<file path="config.mk">
export PLATFORM = asap7
export DESIGN_NAME = univ_shift_reg
export DESIGN_NICKNAME = d
export VERILOG_FILES = /design/src/rtl/univ_shift_pkg.sv /design/src/rtl/sat_counter.sv /design/src/rtl/univ_shift_reg.sv
export SDC_FILE = /design/constraint.sdc
export NUM_CORES = 1
export LEC_CHECK = 0
export BUFFER_PORTS_ARGS = -buffer_cell BUFx2_ASAP7_75t_R
export CAP_MARGIN = 25
export CORE_UTILIZATION = 47
export CORNER = TC
export CTS_CLUSTER_DIAMETER = 25
export CTS_CLUSTER_SIZE = 8
export DETAILED_ROUTE_END_ITERATION = 7
export PLACE_DENSITY = 0.73
export SETUP_SLACK_MARGIN = 50.0
export SYNTH_ARGS = -nofsm -noshare
export SYNTH_HDL_FRONTEND = slang
export SYNTH_SLANG_ARGS = --single-unit
</file>
<file path="constraint.sdc">
# times in ps, capacitances in fF
create_clock -name clk -period 170 [get_ports clk]
set_input_delay 17 -clock clk [delete_from_list [all_inputs] [get_ports clk]]
set_output_delay 17 -clock clk [all_outputs]
set_load 5 [all_outputs]
</file>
<file path="src/rtl/univ_shift_pkg.sv">
// ---------------------------------------------------------------------------
// univ_shift_pkg
//   Shared definitions for the universal shift register: the operation
//   encoding used on the 3-bit mode port, plus a helper that marks
//   which operations count as shifts.
// ---------------------------------------------------------------------------
package univ_shift_pkg;

    typedef enum logic [2:0] {
        MODE_HOLD = 3'd0,
        MODE_LOAD = 3'd1,
        MODE_SHL  = 3'd2,
        MODE_SHR  = 3'd3,
        MODE_ROTL = 3'd4,
        MODE_ROTR = 3'd5,
        MODE_ASR  = 3'd6,
        MODE_RSVD = 3'd7   // treated exactly like HOLD
    } univ_shift_mode_e;

    // True for every operation that moves a bit out of the register and
    // therefore advances the shift counter.
    function automatic logic is_shift(input univ_shift_mode_e m);
        return (m == MODE_SHL)  || (m == MODE_SHR) ||
               (m == MODE_ROTL) || (m == MODE_ROTR) ||
               (m == MODE_ASR);
    endfunction

endpackage

</file>
<file path="src/rtl/sat_counter.sv">
// ---------------------------------------------------------------------------
// sat_counter
//   Up-counter that sticks at MAX instead of wrapping.
//   Ports:
//     clk   - clock, rising edge
//     reset - asynchronous active-high reset, clears cnt
//     clr   - synchronous clear (wins over inc)
//     inc   - increment by one unless already at MAX
//     cnt   - current count, $clog2(MAX+1) bits
// ---------------------------------------------------------------------------
module sat_counter #(
    parameter  int MAX = 8,
    localparam int W   = $clog2(MAX + 1)
) (
    input  logic         clk,
    input  logic         reset,
    input  logic         clr,
    input  logic         inc,
    output logic [W-1:0] cnt
);

    always_ff @(posedge clk or posedge reset) begin
        if (reset)
            cnt <= '0;
        else if (clr)
            cnt <= '0;
        else if (inc && (cnt != W'(MAX)))
            cnt <= cnt + W'(1);
    end

endmodule

</file>
<file path="src/rtl/univ_shift_reg.sv">
// ---------------------------------------------------------------------------
// univ_shift_reg
//   WIDTH-bit universal shift register: hold, parallel load, logical shift
//   left/right, rotate left/right and arithmetic shift right, with a
//   registered shift-out bit and a saturating count of shifts since the
//   last load.
//   Ports:
//     clk   - clock, rising edge
//     reset - asynchronous active-high reset (q=RESET_VAL, sout=0, cnt=0)
//     en    - operation enable; low means hold
//     mode  - operation select (univ_shift_mode_e)
//     sin   - serial input for SHL/SHR
//     d     - parallel load data
//     q     - register contents
//     qb    - ~q
//     sout  - bit shifted/rotated out by the last shift op
//     cnt   - shifts since last load, saturating at WIDTH
//     done  - cnt == WIDTH
// ---------------------------------------------------------------------------
module univ_shift_reg
    import univ_shift_pkg::*;
#(
    parameter  int               WIDTH     = 8,
    parameter  logic [WIDTH-1:0] RESET_VAL = '0,
    localparam int               CW        = $clog2(WIDTH + 1)
) (
    input  logic             clk,
    input  logic             reset,
    input  logic             en,
    input  logic [2:0]       mode,
    input  logic             sin,
    input  logic [WIDTH-1:0] d,
    output logic [WIDTH-1:0] q,
    output logic [WIDTH-1:0] qb,
    output logic             sout,
    output logic [CW-1:0]    cnt,
    output logic             done
);

    univ_shift_mode_e op;
    logic [WIDTH-1:0] q_nxt;
    logic             sout_nxt;
    logic             cnt_clr;
    logic             cnt_inc;

    assign op = univ_shift_mode_e'(mode);

    // Next-state mux for q and sout. With en low every input other than
    // the current state is ignored, so d/sin/mode cannot reach outputs.
    always_comb begin
        q_nxt    = q;
        sout_nxt = sout;
        if (en) begin
            case (op)
                MODE_LOAD: q_nxt = d;
                MODE_SHL: begin
                    q_nxt    = {q[WIDTH-2:0], sin};
                    sout_nxt = q[WIDTH-1];
                end
                MODE_SHR: begin
                    q_nxt    = {sin, q[WIDTH-1:1]};
                    sout_nxt = q[0];
                end
                MODE_ROTL: begin
                    q_nxt    = {q[WIDTH-2:0], q[WIDTH-1]};
                    sout_nxt = q[WIDTH-1];
                end
                MODE_ROTR: begin
                    q_nxt    = {q[0], q[WIDTH-1:1]};
                    sout_nxt = q[0];
                end
                MODE_ASR: begin
                    q_nxt    = {q[WIDTH-1], q[WIDTH-1:1]};
                    sout_nxt = q[0];
                end
                default: ;  // HOLD and reserved code keep state
            endcase
        end
    end

    always_ff @(posedge clk or posedge reset) begin
        if (reset) begin
            q    <= RESET_VAL;
            sout <= 1'b0;
        end else begin
            q    <= q_nxt;
            sout <= sout_nxt;
        end
    end

    assign cnt_clr = en && (op == MODE_LOAD);
    assign cnt_inc = en && is_shift(op);

    sat_counter #(
        .MAX (WIDTH)
    ) u_cnt (
        .clk   (clk),
        .reset (reset),
        .clr   (cnt_clr),
        .inc   (cnt_inc),
        .cnt   (cnt)
    );

    assign qb   = ~q;
    assign done = (cnt == CW'(WIDTH));

endmodule

</file>
======== Word level (Yosys, flattened, before mapping) ========
Index checks and enable logic that the tools add are counted.
storage, ports and cells
  bits in registers ....................... 13
  input port bits ......................... 15
  output and inout port bits .............. 22
operators by class
  add/sub/neg operators ................... 1
  equality and inequality tests ........... 8
  mux-type cells .......................... 4
  bitwise gates (word level) .............. 2
  reductions and logical operators ........ 16
operators by type and width
  cell                   count
  $pmux W8 S6            1
  $eq A3 B3 Y1 const B   3
  $mux W4                2
  $not A8 Y8             1
  $eq A3 B2 Y1 const B   2
  $reduce_bool A6 Y1     1
  $reduce_bool A5 Y1     1
  $add A4 B1 Y4 const B  1
  $eq A4 B4 Y1 const B   1
  $logic_or A1 B1 Y1     4
  $ne A4 B4 Y1 const B   1
  $reduce_and A2 Y1      2
  $reduce_bool A2 Y1     2
  $eq A3 B1 Y1 const B   1
  $logic_and A1 B1 Y1    3
  $reduce_and A3 Y1      1
  $reduce_or A3 Y1       1
  $pmux W1 S2            1
  $reduce_or A2 Y1       1
  $not A1 Y1             1

======== Depth between registers and ports, before layout ========
Gate-level depths: netlist of run 1.
  depth after elaboration ................. 9
  mapped depth ............................ 6
  gate-level depth less buffers ........... 5

======== Hierarchy ========
A second synthesis of run 1 with hierarchy kept.
unflattened totals
  cells, all modules ...................... 131
  area total of the unflattened synthesis .. 16.140 um^2
by module, submodules not included
  module          instances  cells an instance  area an instance (um^2)
  univ_shift_reg  1          106                12.699
  sat_counter     1          25                 3.441

======== Least setup slack after synthesis of run 1 ========
OpenSTA, ideal clock, no wires.
  kind .................................... reg-to-reg
  start point ............................. register q[4]
  end point ............................... register q[5]
  library setup time ...................... 19.9 ps
  data arrival time ....................... 232.6 ps
  required time ........................... 150.1 ps
  path slack .............................. -82.5 ps
  cell stages (with the launch flop) ...... 6
  cells stage by stage .................... DFFASRHQNx1 > INVx1 > OA21x2 > OA222x2 > AND2x2 > AO21x1
between the ends
  longest elaborated chain between the ends .. 1
RTL lines
  element                 line                  RTL
  from (decl)             univ_shift_reg.sv:33  output logic [WIDTH-1:0] q,
  from (signal assigned)  univ_shift_reg.sv:86  q <= q_nxt;
  $pmux W8 S6             univ_shift_reg.sv:54  case (op)
No other way between the ends.
A chain may end at the register's enable or synchronous reset.

======== Final worst setup path of run 1 ========
  start point ............................. register q[7]
  end point ............................... register q[6]
The elaborated chain is that of the path after synthesis.

==> metrics.txt, run 1 <==
GP Congestion 0.500; CTS Buffer Depth 2; maximum vdd ir drop 0.0182 V; Synth cell types 31; row cnt 20; hold path depth 4; hpwl dp 301 um; total number of vias ~1500; I/O Buffers 36; status complete, but fails checks; IO Count 37; worst slew pin tran between 100 and 150 ps; worst slack at placement -39.1 ps; Critical Path RT between 150 and 200 ps; DRT Pass-1 Iters 2; Fin. Hold Viols 0; post-layout instance area 24.9 um2; nature of the critical path startpoint flip-flop; core area a little over 30 um2; r2r setup slk -33 ps; CP Data Arrival Time about 230 ps; Worst Reg-to-Reg Cells 5; failing checks negative setup slack; wire per inst between 1.5 and 2 um; share of the synthesized area in the top cell type 32.3%; max cap viols 0; htree depth 1; Initial Utilization 49.9%; Max Fclk approximately 4.9 GHz; DRC violations left 0; Root Buffer BUFx2; Seq/Total Area, Yosys between 30 and 40%; r2r startpoint q[7]; grt ovf 0; max incr delay on CP between 70 and 80 ps; Hold Crit Start d[7]; CTS tree built; CP max-delay cell DFFASRHQNx1; CTS Sinks 13; die area ~59 um2; critical path type reg2reg; Post-Synthesis Cells 123; max_slew headroom between 60 and 70%; Final setup viols 30; remaining antenna violation count 0; total wire length between 300 and 400 um; most common flop cell mapped by yosys DFFASRHQNx1; Synth Cell Area around 15 um2; fraction of layout cells with a size suffix above 1 62.1%; Skew-Pair Late Insertion Delay 42 ps; First DRT Iteration DRCs 33; Worst setup EP type flip-flop; Antenna Cells 0; yosys warns 1; gr usage total 8.33%; number of buffers and inverters on the critical path 0; worst-path cell chain NAND2x1 -> OA21x2 -> OA222x2 -> AND2x2 -> AO21x1; Inst Count DP 235; Die H 7.70 um; area grow syn2layout 63.0%; flops & latches, synth 13; share of async-settable or async-resettable flops after synthesis 100%; power consumption about 600 uW; vias in the first global route around 1400; largest cells by area after synthesis DFFASRHQNx1 (32%), OA21x2 (7.3%), AO21x1 (6.3%); Clk pin slew, worst setup/hold paths 25 ps; crit-path max FO 3; Final WS setup -32.8 ps; Slew Limit Fails 0; RSZ-0062 raised after global routing true; crit-path leading delay family flip-flops; P per Cell Area 24200 mW/mm2; M4 Wirelength 40 um; non-filler instance count after layout 251; vias per cell ~6; Max Clock Skew 2.73 ps; period utilization 119%; Min-Delay Endpoint q[7]; min Tclk post-route roughly 200 ps; M2 Wirelength roughly 130 um; CTS buffer count 3; largest net degree at the start of global routing 14; global-route wire length before repair 631 um; Yosys top cell by area DFFASRHQNx1; HP Class in2reg; wire length on M3 around 200 um; syn avg cell area ~0.12 um2; dpl cell area between 20 and 25 um2; Die Span X 7.70 um; Leak between 20 and 25 nW; layout net count 227; Worst R2R End q[6]
-- state kept, by name, indices dropped and copies added (netlist names) --
signal	flops
q	8
sout	1
u_cnt.cnt	4
-- per-stage QoR --
stage	hold WS, ps	TNS, ps	utilization (%)
2_1_floorplan	22.6	-493	-
4_1_cts	11.1	-459	79.9
3_5_place_dp	43.9	-425	71.3
6_report	11.0	-463	81.3
5_1_grt	10.6	-634	81.3
3_3_place_gp	43.4	-399	71.3
-- synth_stat cells, types with 2 or more instances --
cell type	count
AND2x2	7
AND3x1	6
AND4x1	3
AO21x1	11
BUFx3	3
DFFASRHQNx1	13
INVx1	19
NAND2x1	10
NOR2x1	2
OA21x2	11
OA222x2	5
OAI21x1	4
OR2x2	3
OR3x1	9
-- power breakdown --
group	total, mW	internal, mW	switching (mW)
registers	0.134	0.114	0.0203
clock network	0.0538	0.0239	0.0299
logic	0.414	0.229	0.184
-- metal layers --
| metal | vias to the layer above | GRT usage, % | share of wire (%) |
|---|---|---|---|
| M7 | - | 0 | 0 |
| M6 | 0 | 0 | 0 |
| M5 | 0 | 3.90 | 5.6 |
| M4 | 23 | 2.26 | 10 |
| M3 | 103 | 17.0 | 50 |
| M2 | 803 | 17.4 | 33 |
| M1 | 584 | - | - |
-- timing repair --
| item | 4_1_cts | 5_1_grt |
|---|---|---|
| resized for setup | 61 | 5 |
| setup endpoints to repair | 35 | 35 |
| pin swaps | 14 | 5 |
| hold buffers | 2 | 0 |
| endpoints found under the hold margin | 14 | 0 |
| setup buffers | 8 | 2 |
-- placed cells by master (no fill, tap or decap), drive strengths merged --
cell	netlist	final
AND3	7	7
OR3	10	10
AO21	12	12
OA222	5	5
AND4	3	3
OA21	11	11
NAND3	1	1
INV	19	19
BUF	5	81
XOR2	1	1
AND2	8	8
OAI21	4	4
NOR2	3	3
OA22	1	1
OA211	1	1
XNOR2	2	2
DFFASRHQN	13	13
TIEHI	1	13
OR2	3	3
OR4	1	1
OAI22	1	1
NAND2	11	11
-- tightest hold or removal path, cell delays in order --
cell     delay (ps)
BUFx2            15
BUFx2            18
OAI21x1          12
OAI22x1           8
-- worst max path at each step --
stage                   endpoint     from  cells past startpoint  slack (ps)
finish                      q[6]     q[7]                      5         -33
global route                q[6]     q[7]                      5         -37
CTS                         q[6]     q[7]                      5         -30
detailed placement          q[6]  mode[2]                      6         -39
global placement    u_cnt.cnt[3]  mode[2]                      6         -36
floorplan                   q[5]     q[4]                      5         -65
-- kinds of logic (layout without fill, tap and decap cells) --
kind of cell | after synthesis | after routing | synth area share (%)
compound gates | 35 | 35 | 25.8
buf+inv | 24 | 100 | 9.35
xor+xnor | 3 | 3 | 3.24
flops | 13 | 13 | 32.3
other cells | 1 | 13 | 0.286
simple gates | 47 | 47 | 29.1
-- cell type report --
type                       instances  area (um2)
inverter                          19        1.04
tie                               13       0.569
sequential                        13        4.93
tap                               40        1.17
clock buffer                       4       0.292
timing repair buffer              77        8.02
fill                             164        5.72
multi-input combinational         85        8.89
No activity file was read; power rests on OpenSTA's default activity.
==> run 2: changes to the inputs <==
- GPL_TIMING_DRIVEN: default -> 0
- SLEW_MARGIN: default -> 20
==> metrics.txt, run 2 (synthesis results as in run 1) <==
status complete, but fails checks; failing checks negative setup slack; Clk pin slew, worst setup/hold paths 25 ps (about the same); Final setup viols 24 (-20%); DRT Pass-1 Iters 2 (unchanged); Die Span X 7.70 um (unchanged); maximum vdd ir drop 0.0193 V (+5.6%); max cap viols 0 (unchanged); GP Congestion 0.492 (-1.7%); die area 59.3 um2 (unchanged); HP Class in2reg; register ranked first by flip-flop count q; Top Registers q (8), u_cnt.cnt (4), sout (1); IO Count 37 (unchanged); First DRT Iteration DRCs 36 (+9.1%); htree depth 1 (unchanged); CTS Sinks 13 (unchanged); Worst R2R End q[0]; crit-path max FO 4 (+1); max_slew headroom 64.7% (+0.34 points); r2r startpoint q[7]; non-filler instance count after layout 237 (-5.6%); wire per inst 1.56 um (-0.56%); min Tclk post-route 200 ps (-2.98 ps); post-layout instance area 23.3 um2 (-6.6%); total wire length 369 um (-6.1%); Final WS setup -29.9 ps (+2.98 ps); total number of vias 1407 (-7.0%); I/O Buffers 36 (unchanged); Worst setup EP type flip-flop; remaining antenna violation count 0 (unchanged); hold slack 11.3 ps (+0.245 ps); Critical Path RT 195 ps (about the same); Root Buffer BUFx2; P per Cell Area 24400 mW/mm2 (+1.0%); Min-Delay Endpoint q[7]; CTS buffer count 3 (unchanged); Hold Crit Start d[7]; Inst Count DP 211 (-10%); hpwl dp 269 um (-11%); Antenna Cells 0 (unchanged); Skew-Pair Late Insertion Delay 41 ps (about the same); DRC violations left 0 (unchanged); commonest non-fill, non-tap cell in the layout BUFx3; Die H 7.70 um (unchanged); gr usage total 7.94% (-0.40 points); CTS tree built; global-route wire length before repair 609 um (-3.5%); worst slew pin tran 113 ps (-1.08 ps); Filler Cells Inserted 174 (+6.1%); core area 30.6 um2 (unchanged); fraction of layout cells with a size suffix above 1 58.9% (-3.2 points); area grow syn2layout 52.3%; largest net degree at the start of global routing 14 (unchanged); Max Fclk 5.00 GHz (+1.5%); grt ovf 0 (unchanged); most frequent cells in the layout BUFx3 (28), BUFx2 (21), BUFx6f (16), DFFASRHQNx1 (13), TIEHIx1 (13); layout net count 213 (-6.2%); dpl cell area 19.8 um2 (-9.4%); nature of the critical path startpoint flip-flop; vias in the first global route 1393 (-3.7%); max reg flops 8 (unchanged); row cnt 20 (unchanged); Fin. Hold Viols 0 (unchanged); CP Data Arrival Time 225 ps (-2 ps); Max Clock Skew 2.64 ps (-0.0956 ps); Setup TNS -419 ps (+44.2 ps); Slew Limit Fails 0 (unchanged); RSZ-0062 raised after global routing true; Initial Utilization 49.9% (unchanged); hold path depth 4 (unchanged); period utilization 118% (-1.8 points); Leak 19.0 nW (-11%); critical path type reg2reg; r2r setup slk -30 ps (+3 ps); CTS Buffer Depth 2 (unchanged); Worst Reg-to-Reg Cells 5 (unchanged); vias per cell 5.94 (-1.5%)
[run 2: changes by cell type in the layout (fill, tap and decap cells not counted), sizes merged]
cell / change
BUF: -14
[run 2: layer usage]
layer / track usage, % / wire length (um)
M6: 0 / 0
M2: 16.0 / 125
M7: 0 / 0
M4: 2.90 / 39
M3: 16.6 / 186
M5: 3.03 / 18
[run 2: layout make-up]
type	instances	area, um2	share of cell area (%)
Multi-Input combinational cell	85	8.89	38.2
Timing Repair Buffer	58	5.80	24.9
Sequential cell	13	4.93	21.2
Tap cell	40	1.17	5.01
Inverter	19	1.02	4.39
Buffer	5	0.598	2.57
Tie cell	13	0.569	2.44
Clock buffer	4	0.292	1.25
[run 2: power by group]
| part | total [mW] | switching [mW] | internal, mW |
|---|---|---|---|
| Sequential | 0.135 | 0.0213 | 0.114 |
| Combinational | 0.379 | 0.177 | 0.202 |
| Clock | 0.0536 | 0.0297 | 0.0239 |
| Total | 0.568 | 0.228 | 0.340 |
[run 2: how the worst max path moves through the flow]
stage                     startpoint    to  slack (ps)
after detailed placement     mode[2]  q[4]         -60
after CTS                       q[7]  q[6]         -27
after global placement       mode[2]  q[4]         -56
final                           q[7]  q[0]         -30
after floorplan                 q[4]  q[5]         -65
after global routing            q[7]  q[6]         -34
[run 2: worst max-delay path, cell delays in order (launching register included)]
cell and delay, ps:
DFFASRHQNx1 76, INVx2 21, AND3x1 27, OA22x2 22, OR3x1 15, OA21x2 21
[run 2: timing repair]
| action | in CTS | in global routing |
|---|---|---|
| setup endpoints to repair | 35 | 35 |
| gates resized for setup | 50 | 5 |
| setup buffers | 14 | 6 |
| pin swaps | 11 | 9 |
| endpoints found under the hold margin | 14 | 0 |
| hold buffers | 2 | 0 |
[run 2: metrics by stage]
stage | setup slack, ps | total power, mW | util, %
2_1_floorplan | -64.5 | 0.337 | -
3_3_place_gp | -56.2 | 0.397 | 64.6
3_5_place_dp | -59.5 | 0.400 | 64.6
4_1_cts | -27.2 | 0.545 | 73.8
5_1_grt | -34.0 | 0.586 | 76.0
6_report | -29.9 | 0.568 | 76.0
==> run 3: changes to the inputs <==
- SETUP_SLACK_MARGIN: 50.0 -> 2.0
- SYNTH_HIERARCHICAL: default -> 1
- SYNTH_MINIMUM_KEEP_SIZE: default -> 0
==> metrics.txt, run 3 <==
status complete, but fails checks; failing checks negative setup slack; max cap viols 0 (unchanged); Critical Path RT 153 ps (-42 ps); area grow syn2layout 54.7%; period utilization 128% (+10 points); worst-path cell chain INVx2 -> INVx1 -> OR4x1 -> INVx2 -> BUFx6f; xor-xnor portion of the synthesized cell area 2.98% (-0.26 points); max reg flops 8 (unchanged); max incr delay on CP 68 ps (-8 ps); gr usage total 8.41% (+0.47 points); die area 61.8 um2 (+4.2%); Synth cell types 33 (+6.5%); Clk pin slew, worst setup/hold paths 26 ps (about the same); global-route wire length before repair 648 um (+6.4%); GP Congestion 0.466 (-5.1%); vias in the first global route 1451 (+4.2%); CP max-delay cell DFFASRHQNx1; Max Fclk 4.61 GHz (-8.0%); RSZ-0062 raised after global routing true; most common flop cell mapped by yosys DFFASRHQNx1; simple-gate share of the synthesized area 26.1% (-3.0 points); max_slew headroom 73.4% (+8.7 points); Root Buffer BUFx2; CTS Buffer Depth 2 (unchanged); post-layout util 75.5% (-0.47 points); I/O Buffers 35 (-2.8%); total wire length 424 um (+15%); count leader, synth INVx1; most instantiated cells after synthesis INVx1 (20), OA21x2 (14), DFFASRHQNx1 (13); remaining antenna violation count 0 (unchanged); row cnt 21 (+5.0%); total number of vias 1489 (+5.8%); CTS tree built; Skew-Pair Late Insertion Delay 42 ps (about the same); hpwl dp 284 um (+5.5%); htree depth 1 (unchanged); share of the synthesized area in the top cell type 30.5% (-1.7 points); yosys warns 33 (+32); CTS buffer count 3 (unchanged); Slew Limit Fails 0 (unchanged); wire per inst 1.70 um (+9.4%); crit-path max FO 2 (-2); Initial Utilization 48.8% (-1.1 points); Yosys top cell by area DFFASRHQNx1; share of async-settable or async-resettable flops after synthesis 100% (unchanged); Worst setup EP type output pin; Compound-Gate Fraction of Synth Area 27.6% (+1.9 points); grt ovf 0 (unchanged); commonest non-fill, non-tap cell in the layout BUFx3; Seq/Total Area, Yosys 30.5% (-1.7 points); min Tclk post-route 217 ps (+17.3 ps); Leak 20.8 nW (+9.4%); Crit path top cell by count INVx2; CP Data Arrival Time 200 ps (-25 ps); Synth Cell Area 16.1 um2 (+5.6%); Final WS setup -47.2 ps (-17.3 ps); DRC violations left 0 (unchanged); Filler Cells Inserted 187 (+7.5%); Top Registers q (8), u_cnt/cnt (4), sout (1); crit-path leading delay family flip-flops; number of buffers and inverters on the critical path 4 (+3); hold slack 7.13 ps (-4.14 ps); Die Span X 7.86 um (+2.1%); nature of the critical path startpoint flip-flop; DRT Pass-1 Iters 3 (+1); vias per cell 5.98 (+0.73%); CTS Sinks 13 (unchanged); largest net degree at the start of global routing 11 (-3); IO Count 37 (unchanged); register ranked first by flip-flop count q; worst slew pin tran 85.2 ps (-27.9 ps); core area 33.1 um2 (+8.0%); flops & latches, synth 13 (unchanged); Post-Synthesis Cells 131 (+6.5%); most frequent cells in the layout BUFx3 (30), BUFx2 (21), BUFx6f (15), OA21x2 (14); First DRT Iteration DRCs 44 (+22%); M2 Wirelength 141 um (+13%); largest cells by area after synthesis DFFASRHQNx1 (31%), OA21x2 (8.9%), NAND2x1 (6.5%); wire length on M3 214 um (+15%); largest family of logic cells by synthesized area compound AO/OA/AOI/OAI gates; Inst Count DP 219 (+3.8%); Fin. Hold Viols 0 (unchanged); layout net count 223 (+4.7%); fraction of layout cells with a size suffix above 1 60.4% (+1.5 points); Die H 7.86 um (+2.1%); maximum vdd ir drop 0.0230 V (+19%); non-filler instance count after layout 249 (+5.1%); Final setup viols 33 (+38%); Antenna Cells 0 (unchanged); Adder-Cell Fraction of Synth Area 0% (unchanged); M4 Wirelength 47 um (+21%); Max Clock Skew 2.61 ps (-0.0265 ps); critical path type reg2out; syn avg cell area 0.123 um2 (-0.82%); HP Class in2async; P per Cell Area 27000 mW/mm2 (+11%)
[run 3: changes by cell type in the layout (fill, tap and decap cells not counted), sizes merged, moves of 2 or more]
cell / before / now
OR3: 10 / 8
OAI21: 4 / 2
INV: 19 / 25
OA21: 11 / 14
BUF: 67 / 71
AND2: 8 / 0
NAND2: 11 / 13
NOR2: 3 / 7
AND3: 7 / 5
[run 3: path summary, 6_finish.rpt]
kind                         startpoint   end  slack, ps  depth (start not counted)
hold reg to reg                    q[1]  q[0]         84                          2
hold / removal                    reset  sout          7                          3
max in group asynchronous         reset  q[6]        140                          3
setup reg to reg                   q[7]  q[0]        -34                          4
min in group clk                     en  q[7]         20                          3
setup / recovery           u_cnt/cnt[3]  done        -47                          5
[run 3: timing repair]
action,4_1_cts,5_1_grt
pin swaps,10,9
gates resized for setup,45,13
setup buffers,15,11
hold buffers,2,0
setup endpoints to repair,34,35
hold endpoints to repair,13,0
[run 3: metal layers]
| layer | GRT usage (%) | part of all wire, % | up-vias |
|---|---|---|---|
| M3 | 17.2 | 50 | 103 |
| M6 | 0 | 0 | 0 |
| M7 | 0 | 0 | - |
| M5 | 3.67 | 5.0 | 0 |
| M1 | - | - | 585 |
| M2 | 17.4 | 33 | 781 |
| M4 | 2.99 | 11 | 20 |
[run 3: worst min-delay path: stages]
cell,delay (ps)
BUFx2,15
BUFx2,18
INVx1,36
[run 3: kinds of logic (layout without fill, tap and decap cells)]
kind of cell	after synthesis	after routing
AO/OA/AOI/OAI	38	38
AND/OR/NAND/NOR	44	44
flip-flops	13	13
buffers and inverters	31	96
XOR/XNOR	3	3
other	2	13
[run 3: power breakdown]
part,switching (mW),internal (mW)
logic,0.208,0.265
clock network,0.0312,0.0239
registers,0.0295,0.118
[run 3: metrics by stage]
step                power [mW]  TNS (ps)  cell area (um2)  setup slack, ps
finish                   0.675      -493             25.0            -47.2
global route             0.694      -652             25.0            -51.5
CTS                      0.598      -457             23.5            -44.1
detailed placement       0.442      -531             20.6            -73.7
global placement         0.439      -516             20.6            -73.6
floorplan                0.375      -522             16.9            -54.4
[run 3: cell type report]
| cell class | instances | area, um2 | area share (%) |
|---|---|---|---|
| inverter | 25 | 1.36 | 5.43 |
| timing repair buffer | 61 | 6.46 | 25.9 |
| clock buffer | 4 | 0.292 | 1.17 |
| tap | 42 | 1.22 | 4.90 |
| tie | 13 | 0.569 | 2.28 |
| multi-input combinational | 85 | 9.24 | 37.0 |
| sequential | 13 | 4.93 | 19.7 |
| buffer | 6 | 0.904 | 3.62 |
